===== src/rtl/data_memory_line_fill_unit.sv =====
// Line fill unit: on a load miss, fetches one cache line from memory one
// word at a time (ascending order) and streams the words to the cache
// controller, then holds cache_line_valid_o until the controller is done.
// A per-word timeout aborts the fill with a one-cycle bus_error_o pulse.
//
// Handshake semantics: mem_read_o/mem_address_o are held stable while in
// ISSUE and a transfer happens on a rising edge where mem_read_o and
// mem_ready_i are both high. mem_data_valid_i is honoured only while a read
// is outstanding (WAIT_DATA) and is ignored at any other time.
// external_data_valid_o is a one-cycle strobe that qualifies
// external_data_o; there is no back-pressure on it.
module data_memory_line_fill_unit #(
  parameter int XLEN        = 32,
  parameter int PORT_WIDTH  = 32,
  parameter int BLOCK_WIDTH = 128,
  parameter int TIMEOUT     = 255
) (
  input  logic                  clk_i,
  input  logic                  rst_i,
  input  logic                  processor_request_i,
  input  logic [XLEN-1:0]       processor_address_i,
  output logic                  external_acknowledge_o,
  output logic [PORT_WIDTH-1:0] external_data_o,
  output logic                  external_data_valid_o,
  output logic                  cache_line_valid_o,
  input  logic                  line_done_i,
  output logic                  mem_read_o,
  output logic [XLEN-1:0]       mem_address_o,
  input  logic                  mem_ready_i,
  input  logic [PORT_WIDTH-1:0] mem_data_i,
  input  logic                  mem_data_valid_i,
  output logic                  bus_error_o,
  output logic                  idle_o
);

  localparam int WORDS = BLOCK_WIDTH / PORT_WIDTH;
  localparam int CNT_W = $clog2(WORDS);
  localparam int WOFF  = $clog2(PORT_WIDTH / 8);
  localparam int TO_W  = $clog2(TIMEOUT + 1);
  localparam logic [XLEN-1:0] LINE_MASK = ~XLEN'(BLOCK_WIDTH / 8 - 1);

  typedef enum logic [1:0] {
    S_IDLE       = 2'd0,
    S_ISSUE      = 2'd1,
    S_WAIT_DATA  = 2'd2,
    S_LINE_VALID = 2'd3
  } state_t;

  // state_q is the observable FSM state for checkers bound to this block.
  state_t                  state_q, state_d;
  logic [XLEN-1:0]         base_q;
  logic [CNT_W-1:0]        word_cnt_q;
  logic [TO_W-1:0]         timeout_q;
  logic                    ack_q;
  logic [PORT_WIDTH-1:0]   data_q;
  logic                    data_valid_q;
  logic                    bus_error_q;

  logic                    accept;
  logic                    word_done;
  logic                    timeout_hit;
  logic                    last_word;
  logic [XLEN-1:0]         word_offset;

  assign last_word   = (word_cnt_q == CNT_W'(WORDS - 1));
  assign word_offset = {{(XLEN-CNT_W){1'b0}}, word_cnt_q} << WOFF;

  // Next-state and per-cycle event decode.
  always_comb begin
    state_d     = state_q;
    accept      = 1'b0;
    word_done   = 1'b0;
    timeout_hit = 1'b0;
    case (state_q)
      S_IDLE: begin
        if (processor_request_i) begin
          accept  = 1'b1;
          state_d = S_ISSUE;
        end
      end
      S_ISSUE: begin
        if (mem_ready_i) state_d = S_WAIT_DATA;
      end
      S_WAIT_DATA: begin
        // Data arriving on the last allowed cycle wins over the timeout.
        if (mem_data_valid_i) begin
          word_done = 1'b1;
          state_d   = last_word ? S_LINE_VALID : S_ISSUE;
        end else if (timeout_q == TO_W'(TIMEOUT - 1)) begin
          timeout_hit = 1'b1;
          state_d     = S_IDLE;
        end
      end
      S_LINE_VALID: begin
        // The first LINE_VALID cycle carries the last data strobe, so
        // line_done_i only counts once cache_line_valid_o is visible.
        if (line_done_i && !data_valid_q) state_d = S_IDLE;
      end
      default: state_d = S_IDLE;
    endcase
  end

  // FSM state register.
  always_ff @(posedge clk_i) begin
    if (rst_i) state_q <= S_IDLE;
    else       state_q <= state_d;
  end

  // Datapath: line base, word/timeout counters and registered strobes.
  always_ff @(posedge clk_i) begin
    if (rst_i) begin
      base_q       <= '0;
      word_cnt_q   <= '0;
      timeout_q    <= '0;
      ack_q        <= 1'b0;
      data_q       <= '0;
      data_valid_q <= 1'b0;
      bus_error_q  <= 1'b0;
    end else begin
      ack_q        <= accept;
      data_valid_q <= word_done;
      bus_error_q  <= timeout_hit;
      if (accept) begin
        base_q     <= processor_address_i & LINE_MASK;
        word_cnt_q <= '0;
      end
      if (word_done) begin
        data_q <= mem_data_i;
        if (!last_word) word_cnt_q <= word_cnt_q + 1'b1;
      end
      if (state_q == S_ISSUE && mem_ready_i) begin
        timeout_q <= '0;
      end else if (state_q == S_WAIT_DATA && !mem_data_valid_i) begin
        timeout_q <= timeout_q + 1'b1;
      end
    end
  end

  assign external_acknowledge_o = ack_q;
  assign external_data_o        = data_q;
  assign external_data_valid_o  = data_valid_q;
  assign cache_line_valid_o     = (state_q == S_LINE_VALID) && !data_valid_q;
  assign mem_read_o             = (state_q == S_ISSUE);
  assign mem_address_o          = (state_q == S_ISSUE) ? (base_q + word_offset) : '0;
  assign bus_error_o            = bus_error_q;
  assign idle_o                 = (state_q == S_IDLE);

endmodule


===== config.mk =====
export PLATFORM = asap7
export DESIGN_NAME = data_memory_line_fill_unit
export DESIGN_NICKNAME = d
export VERILOG_FILES = /design/src/rtl/data_memory_line_fill_unit.sv
export SDC_FILE = /design/constraint.sdc
export NUM_CORES = 1
export LEC_CHECK = 0
export ABC_AREA = 1
export BUFFER_PORTS_ARGS = -buffer_cell BUFx4_ASAP7_75t_R
export CORE_AREA = 1 1 11 11.2
export CORNER = TC
export DETAILED_ROUTE_END_ITERATION = 12
export DIE_AREA = 0 0 12 12.2
export PLACE_DENSITY = 0.8
export SLEW_MARGIN = 15
export SYNTH_ARGS = -nofsm -noshare
export SYNTH_HDL_FRONTEND = slang
export SYNTH_SLANG_ARGS = --single-unit
export TNS_END_PERCENT = 50

===== constraint.sdc =====
# times in ps, capacitances in fF
create_clock -name clk_i -period 260 [get_ports clk_i]
set_input_delay 78 -clock clk_i [delete_from_list [all_inputs] [get_ports clk_i]]
set_output_delay 78 -clock clk_i [all_outputs]
set_load 5 [all_outputs]

==> results.json, run 1 <==
{
  "fin_nets": 585,
  "fmax_mhz": 2970,
  "fill_cells": 476,
  "drv_cap": 0,
  "pwr-share-seq_pct": 34.9,
  "p_per_area_nw_per_um2": 21100,
  "viasPerCell": 6.11,
  "synth_seq_area_share_pct": 44.8,
  "antenna_cells": 0,
  "p_comb_share_pct": 47.5,
  "synth_cells": 369,
  "hp-class": "primary input to register",
  "crit_path_end_kind": "output port",
  "dieArea_um2": 146,
  "grt.overflow.total": 0,
  "initial_core_util_pct": 49.2,
  "netlist_area_um2": 48.8,
  "whs_ps": 26.1,
  "dieHeight_um": 12.2,
  "setup_viol": 33,
  "drt-initial-drc-count": 65,
  "rsz0062_at_grt": "yes",
  "ff_latch_area_um2": 21.9,
  "clk_latency_ps": 65,
  "p_total_uw": 1480,
  "swShare_pct": 35.4,
  "hold_violations": 0,
  "crit_type": "register to output port",
  "hold_depth": 2,
  "grt_pass1_wl_um": 1690,
  "drt-wirelength-per-cell_um": 1.71,
  "multi_input_area_um2": 22.8,
  "htreeDepth": 3,
  "place_congestion": 0.550,
  "fin_crit_ps": 336,
  "slew_headroom_pct": 81.6,
  "synth_area_per_cell_um2": 0.132,
  "power.switching_uw": 523,
  "worst_ep_arrival_time_ps": 258,
  "portBuffers": 133,
  "worstReg2RegEnd": "base_q[12]",
  "num_vias": 3628,
  "required_ps": 182,
  "cts_made_buffers": 9,
  "wl_um": 1020,
  "syn_to_final_growth_pct": 43.8,
  "crit_path_max_fanout": 7,
  "rr_worst_depth": 6,
  "fin_tns_setup_ps": -2270,
  "num_rows": 37,
  "finalMaxSlewViolations": 0,
  "rr_startpoint": "state_q[1]",
  "startpoint_type": "register",
  "power_frac_clock_pct": 17.7,
  "p_int_uw": 956,
  "total_leakage_power_uw": 0.0784,
  "worst_pin_slew_ps": 58.9,
  "synthArstFlopShare_pct": 0,
  "core_area_um2": 99.3,
  "drt-pass1-iter-count": 4,
  "ys.warnings.count": 1,
  "critPathLaunch": "state_q[1]",
  "failed_checks": "negative setup slack",
  "rrSetupSlack_ps": 7,
  "die_x_um": 12,
  "clock_skew_ps": 6.34,
  "worstHoldEndpoint": "state_q[0]",
  "finalWorstSetupSlack_ps": -76.5,
  "grt.total_usage_pct": 8.77,
  "cts_hold_buf": 0,
  "drc": 0,
  "hp-start": "rst_i",
  "root_buffer": "BUFx2",
  "period_share_pct": 129,
  "antenna_left": 0,
  "grt_max_degree": 42,
  "synth-seq-cells": 75,
  "clk_pin_slew_ps": 38,
  "dp_hpwl_um": 785,
  "fin_util_pct": 70.7,
  "synth_cell_types": 33,
  "cts.sinks": 75,
  "status": "complete, but fails checks",
  "drive_gt1_share_pct": 58.3,
  "ir_drop_uv": 7000,
  "ys.flop_type": "DFFHQNx1",
  "grt_pass1_vias": 3677,
  "io-pin-count": 140,
  "cts_tree": "done",
  "clockBufferDepth": 2
}
==> layer usage <==
layer | track usage [%] | routed length [um] | vias up
M1 | - | - | 1479
M2 | 18.1 | 382 | 1850
M3 | 15.3 | 428 | 240
M4 | 5.99 | 145 | 59
M5 | 4.38 | 59 | 0
M6 | 0 | 0 | 0
M7 | 0 | 0 | -
==> registers in the layout, indices dropped and copies added, names as in the netlist <==
name and flops:
external_data_o 32, state_q 2, external_data_valid_o 1, external_acknowledge_o 1, word_cnt_q 2, base_q 28
timeout_q 8, bus_error_o 1
==> layout make-up <==
class / instances / share of cell area [%]
clock inverters: 1 / 0.104
clock buffers: 15 / 2.84
inverters: 57 / 3.97
repair buffers: 157 / 26.3
flip-flops and latches: 75 / 31.2
well taps: 74 / 3.07
multi-input cells: 213 / 32.5
tie cells: 2 / 0.125
==> placed cells by master (no fill, tap or decap), drive strengths merged, types with 5 or more instances in the layout <==
cell	Yosys	routed
AOI21	5	5
OA211	25	25
OA21	66	66
DFFHQN	75	75
NOR2	42	42
BUF	23	172
AND2	6	6
AO21	7	7
AND3	9	9
NAND2	37	37
INV	57	58
==> synthesized netlist by cell type (all sizes together) (3+ instances only) <==
cell / instances / area share (%)
DFFHQN: 75 / 45
OA21: 66 / 14
INV: 57 / 5.5
NOR2: 42 / 7.8
NAND2: 37 / 6.7
OA211: 25 / 6.0
BUF: 23 / 5.3
AND3: 9 / 1.9
AO21: 7 / 1.3
AND2: 6 / 1.1
AOI21: 5 / 1.2
AO22: 3 / 0.81
NAND3: 3 / 0.99
NOR3: 3 / 0.99
==> worst max-delay path, stage by stage (launching register included) <==
cell      delay [ps]
DFFHQNx2          81
INVx8             13
NOR2x2            14
INVx5             22
BUFx12f           25
NOR2x1            12
BUFx6f            22
==> metrics by stage <==
step                      instance area, um^2  setup slack (ps)  instances
after floorplan                          50.4              2.96        370
after global placement                   65.8             -6.17        576
after detailed placement                 65.8             -5.19        576
after CTS                                69.9             -78.0        593
after global routing                     70.2             -91.7        594
final                                    70.2             -76.5        594
==> power by group through the flow <==
stage	clock network (uW)	registers [uW]	logic, uW
after floorplan	0	525	495
after global placement	0	532	638
after detailed placement	0	533	643
after CTS	264	516	700
after global routing	275	520	731
final	262	516	702
==> how the worst max path moves through the flow <==
stage | to | slack (ps) | cells after the start
after global placement | mem_address_o[23] | -6 | 6
after floorplan | mem_address_o[10] | 3 | 6
after CTS | mem_address_o[7] | -78 | 6
final | mem_address_o[7] | -76 | 6
after detailed placement | mem_address_o[27] | -5 | 6
after global routing | mem_address_o[7] | -92 | 6
==> logic make-up (layout without fill, tap and decap cells) <==
logic type             count (synthesis)  after routing  synth area share (%)
AO/OA/AOI/OAI                        110            110                  24.1
AND/OR/NAND/NOR                      102            102                  19.8
buffers and inverters                 80            230                  10.8
flip-flops                            75             75                  44.8
other                                  1              2                0.0896
XOR/XNOR                               1              1                 0.328
==> timing repair <==
action                                  in CTS  in global routing
setup buffers                                1                  1
endpoints found under the setup margin      33                 37
resized for setup                           68                 10
pin swaps                                    1                  1
Power figures use the tool's default switching activity.
==> run 2: changes to the inputs <==
- CORE_AREA: 1 1 11 11.2 -> 1 1 10.9 11.1
- DIE_AREA: 0 0 12 12.2 -> 0 0 11.9 12.1
- PLACE_DENSITY: 0.8 -> 0.81
- REMOVE_ABC_BUFFERS: unset -> 1
==> run 2 against run 1 <==
Net effect:
- the run still ends with negative setup slack unresolved
- critical path depth rose by 1
- total power fell by 6.2%
- clock power fell by 29%
- sequential cell count did not move
- via count rose by 0.36%
- sequential power fell by 1%
- die area fell by 1.6%
==> results.json, run 2 (synthesis results as in run 1) <==
{
  "power.switching_uw": 500,
  "clk_latency_ps": 64,
  "p_int_uw": 888,
  "clock_skew_ps": 6.11,
  "fin_nets": 591,
  "grt_max_degree": 44,
  "finalMaxSlewViolations": 0,
  "drv_cap": 0,
  "setup_viol": 33,
  "grt_pass1_vias": 3684,
  "fin_crit_ps": 336,
  "power_frac_clock_pct": 13.4,
  "cts.sinks": 75,
  "total_leakage_power_uw": 0.0765,
  "path_common_cell": "BUFx6f",
  "status": "complete, but fails checks",
  "initial_core_util_pct": 49.7,
  "finalWorstSetupSlack_ps": -75.6,
  "p_comb_share_pct": 49.8,
  "dieHeight_um": 12.1,
  "pwr-share-seq_pct": 36.8,
  "drive_gt1_share_pct": 56.3,
  "hold_violations": 0,
  "htreeDepth": 3,
  "p_total_uw": 1390,
  "hp-start": "rst_i",
  "worst_ep_arrival_time_ps": 258,
  "wl_m3_um": 451,
  "wl_m2_um": 348,
  "required_ps": 182,
  "worstReg2RegEnd": "external_data_o[11]",
  "period_share_pct": 129,
  "cts_tree": "done",
  "clockBufferDepth": 2,
  "hp-class": "primary input to register",
  "max_stage_delay_ps": 80,
  "fmax_mhz": 2980,
  "core_area_um2": 98.2,
  "p_per_area_nw_per_um2": 20100,
  "largest_reg_flops": 32,
  "crit_type": "register to output port",
  "drt-wirelength-per-cell_um": 1.68,
  "rr_startpoint": "state_q[1]",
  "rsz0062_at_grt": "yes",
  "worst_pin_slew_ps": 68.3,
  "wl_m4_um": 150,
  "grt.overflow.total": 0,
  "worstHoldEndpoint": "state_q[0]",
  "wl_um": 1010,
  "viasPerCell": 6.07,
  "slew_headroom_pct": 78.7,
  "grt_pass1_wl_um": 1660,
  "startpoint_type": "register",
  "grt.total_usage_pct": 8.91,
  "syn_to_final_growth_pct": 41.1,
  "place_inst": 574,
  "crit_path_end_kind": "output port",
  "layout_commonest_cell": "BUFx4",
  "root_buffer": "BUFx2",
  "rrSetupSlack_ps": 11,
  "dp_hpwl_um": 782,
  "slowest_stage": "DFFHQNx2",
  "cts_made_buffers": 9,
  "num_rows": 37,
  "hold_depth": 2,
  "die_x_um": 11.9,
  "drt-initial-drc-count": 101,
  "antenna_left": 0,
  "rr_worst_depth": 7,
  "io-pin-count": 140,
  "swShare_pct": 36.0,
  "drc": 0,
  "layout_common_cells": "BUFx4 (101), DFFHQNx1 (74), OA21x2 (66), INVx1 (50), BUFx6f (47)",
  "place_congestion": 0.541,
  "clk_pin_slew_ps": 33,
  "crit_path_max_fanout": 7,
  "cp_cell_sequence": "INVx8 > NOR2x2 > INVx3 > BUFx6f > BUFx6f > NOR2x1 > BUFx6f",
  "ir_drop_uv": 6860,
  "fill_cells": 482,
  "num_vias": 3641,
  "fin_cells": 600,
  "portBuffers": 133,
  "failed_checks": "negative setup slack",
  "dieArea_um2": 144,
  "antenna_cells": 0,
  "drt-pass1-iter-count": 4
}
==> run 2: cell types whose count changed in the layout (fill, tap and decap cells not counted), moves of 2 or more <==
cell | previous run | this run
BUFx12f | 4 | 1
BUFx3 | 8 | 13
NOR2x1 | 20 | 34
BUFx6f | 43 | 47
NOR2x2 | 22 | 8
BUFx2 | 11 | 13
BUFx24 | 2 | 0
==> run 2: timing repair <==
action                                  in CTS  in global routing
hold buffers                                 0                  0
pin swaps                                    2                  0
setup buffers                                4                  5
endpoints found under the setup margin      33                 39
resized for setup                           75                  9
cloned                                       1                  0
==> run 2: per-stage QoR <==
stage                     hold slack, ps  setup slack, ps  TNS [ps]  util, %  instance area [um^2]
final                               31.3            -75.6     -2219     70.2                  68.9
after global routing                23.2            -91.6     -2739     70.2                  68.9
after CTS                           27.8            -79.4     -2252     69.2                  68.0
after detailed placement            54.4            -3.96     -54.1     65.5                  64.4
after global placement              53.6            -2.07     -21.6     65.5                  64.4
after floorplan                     52.3            -71.6     -3450        -                  46.3
==> run 2: area by class of cell <==
class                           instances  area (um^2)  share of cell area [%]
Clock inverter                          1       0.0729                   0.106
Multi-Input combinational cell        213         22.0                    31.9
Timing Repair Buffer                  163         18.7                    27.1
Clock buffer                           15         1.27                    1.84
Sequential cell                        75         21.9                    31.8
Inverter                               57         2.77                    4.02
Tap cell                               74         2.16                    3.13
Tie cell                                2       0.0875                   0.127
==> run 2: power by group through the flow <==
stage | clock [uW] | sequential, uW | combinational, uW
after floorplan | 0 | 529 | 389
after global placement | 0 | 523 | 601
after detailed placement | 0 | 524 | 607
after CTS | 188 | 508 | 667
after global routing | 200 | 515 | 718
final | 186 | 511 | 690
==> run 2: layer usage <==
| layer | global-route usage (%) | vias up | part of all wire, % |
|---|---|---|---|
| M7 | 0 | - | 0 |
| M6 | 0 | 0 | 0 |
| M5 | 4.18 | 0 | 5.8 |
| M4 | 6.52 | 72 | 15 |
| M3 | 16.2 | 234 | 45 |
| M2 | 17.5 | 1844 | 34 |
| M1 | - | 1491 | - |
==> run 2: worst max-delay path: cells and delay by family (launching register included) <==
| family | cells | cell delay, ps |
|---|---|---|
| AND/OR/NAND/NOR | 2 | 26 |
| flip-flops | 1 | 80 |
| buffers and inverters | 5 | 87 |
==> run 2: how the worst max path moves through the flow <==
| stage | startpoint | to | cells after the start |
|---|---|---|---|
| after global placement | state_q[1] | mem_address_o[21] | 6 |
| final | state_q[1] | mem_address_o[14] | 7 |
| after floorplan | state_q[1] | mem_address_o[10] | 4 |
| after CTS | state_q[1] | mem_address_o[6] | 7 |
| after global routing | state_q[1] | mem_address_o[25] | 7 |
| after detailed placement | state_q[1] | mem_address_o[11] | 6 |
==> run 3: changes to the inputs <==
- SETUP_SLACK_MARGIN: unset -> 15.0
==> run 3 against run 2 <==
Net effect:
- the run still ends with negative setup slack unresolved
- critical path depth unchanged
- design area up 7.4%
- utilization up 5.2 points
- clock power about the same
- hold slack better by 0.29 ps
- total power up 9.8%
- critical endpoint is now mem_address_o[16]
- largest power group unchanged
==> results.json, run 3 (synthesis results as in run 1) <==
{
  "dp_hpwl_um": 782,
  "fin_crit_ps": 338,
  "period_share_pct": 130,
  "wl_m4_um": 157,
  "wl_um": 1090,
  "p_comb_share_pct": 53.3,
  "finalWorstSetupSlack_ps": -77.6,
  "root_buffer": "BUFx2",
  "drt-initial-drc-count": 74,
  "htreeDepth": 3,
  "ir_drop_uv": 7020,
  "syn_to_final_growth_pct": 51.5,
  "grt.overflow.total": 0,
  "portBuffers": 133,
  "clk_latency_ps": 65,
  "final_cell_area_um2": 74.0,
  "hold_depth": 2,
  "total_leakage_power_uw": 0.0875,
  "setup_viol": 57,
  "p_per_area_nw_per_um2": 20600,
  "required_ps": 182,
  "fin_nets": 599,
  "slew_headroom_pct": 76.7,
  "startpoint_type": "register",
  "core_area_um2": 98.2,
  "hold_violations": 0,
  "crit_path_end_kind": "output port",
  "drt-pass1-iter-count": 4,
  "finalMaxSlewViolations": 0,
  "rsz0062_at_grt": "yes",
  "antenna_left": 0,
  "grt_pass1_wl_um": 1690,
  "swShare_pct": 36.7,
  "pwr-share-seq_pct": 34.4,
  "clock_skew_ps": 5.74,
  "initial_core_util_pct": 49.7,
  "hp-class": "primary input to register",
  "cts_made_buffers": 9,
  "largest_reg_flops": 32,
  "clockBufferDepth": 2,
  "failed_checks": "negative setup slack",
  "drive_gt1_share_pct": 67.2,
  "worst_pin_slew_ps": 74.7,
  "viasPerCell": 6.14,
  "crit_path_max_fanout": 7,
  "grt_pass1_vias": 3756,
  "num_rows": 37,
  "wl_m3_um": 514,
  "die_x_um": 11.9,
  "drc": 0,
  "place_congestion": 0.541,
  "dieArea_um2": 144,
  "grt_max_degree": 44,
  "p_total_uw": 1520,
  "crit_type": "register to output port",
  "highest_layer": "M5",
  "io-pin-count": 140,
  "wl_m2_um": 368,
  "grt.total_usage_pct": 9.11,
  "rr_worst_depth": 8,
  "antenna_cells": 0,
  "power_frac_clock_pct": 12.3,
  "drv_cap": 0,
  "dieHeight_um": 12.1,
  "clk_pin_slew_ps": 33,
  "num_vias": 3733,
  "cts.sinks": 75,
  "layout_common_cells": "BUFx6f (83), DFFHQNx1 (74), OA21x2 (66), BUFx4 (65), INVx2 (33)",
  "drt-wirelength-per-cell_um": 1.80,
  "power.switching_uw": 560,
  "fmax_mhz": 2960,
  "status": "complete, but fails checks",
  "fin_util_pct": 75.3,
  "cts_tree": "done",
  "worst_ep_arrival_time_ps": 260,
  "place_area_um2": 64.4,
  "layout_commonest_cell": "BUFx6f",
  "p_int_uw": 964
}
==> run 3: changes by cell type in the layout (fill, tap and decap cells not counted), sizes merged <==
cell  before  now
NOR2      42   43
BUF      178  185
==> run 3: worst max-delay path, cell delays in order (launching register included) <==
cell	delay, ps
DFFHQNx2	80
INVx8	13
NOR2x2	12
INVx3	12
BUFx6f	18
BUFx6f	22
NOR2x1	14
BUFx6f	23
==> run 3: layer usage <==
metal	GRT usage, %	vias up
M2	17.9	1903
M1	-	1508
M5	4.21	0
M7	0	-
M4	6.55	66
M6	0	0
M3	16.7	256
==> run 3: layout make-up <==
| cell class | instances | area (um^2) |
|---|---|---|
| Clock inverter | 1 | 0.0729 |
| Fill cell | 435 | 24.2 |
| Clock buffer | 15 | 1.27 |
| Sequential cell | 75 | 21.9 |
| Inverter | 57 | 3.22 |
| Tap cell | 74 | 2.16 |
| Tie cell | 2 | 0.0875 |
| Multi-Input combinational cell | 214 | 23.6 |
| Timing Repair Buffer | 170 | 21.7 |
==> run 3: power by group through the flow <==
| stage | clock network, uW | logic, uW | registers (uW) |
|---|---|---|---|
| detailed placement | 0 | 607 | 524 |
| global route | 201 | 840 | 529 |
| finish | 187 | 811 | 525 |
| CTS | 188 | 716 | 509 |
| floorplan | 0 | 389 | 529 |
| global placement | 0 | 601 | 523 |
==> run 3: timing repair <==
action,CTS,global route
hold buffers,0,0
pin swaps,4,6
resized for setup,111,120
gates cloned,3,2
setup buffers,9,7
endpoints found under the setup margin,94,133
==> run 3: worst paths after layout <==
kind	from	to	slack, ps
worst max-delay path	state_q[1]	mem_address_o[16]	-78
worst min-delay path	rst_i	state_q[0]	32
worst max register to register	state_q[1]	base_q[11]	-10
worst min register to register	timeout_q[3]	timeout_q[3]	53
==> run 3: per-stage QoR <==
step                      TNS, ps  cells  worst slack, ps  hold slack (ps)
after global placement      -21.6    574            -2.07             53.6
after floorplan             -3450    347            -71.6             52.3
after global routing        -3109    608            -92.2             24.5
final                       -2458    608            -77.6             31.6
after detailed placement    -54.1    574            -3.96             54.4
after CTS                   -2300    601            -78.9             29.4
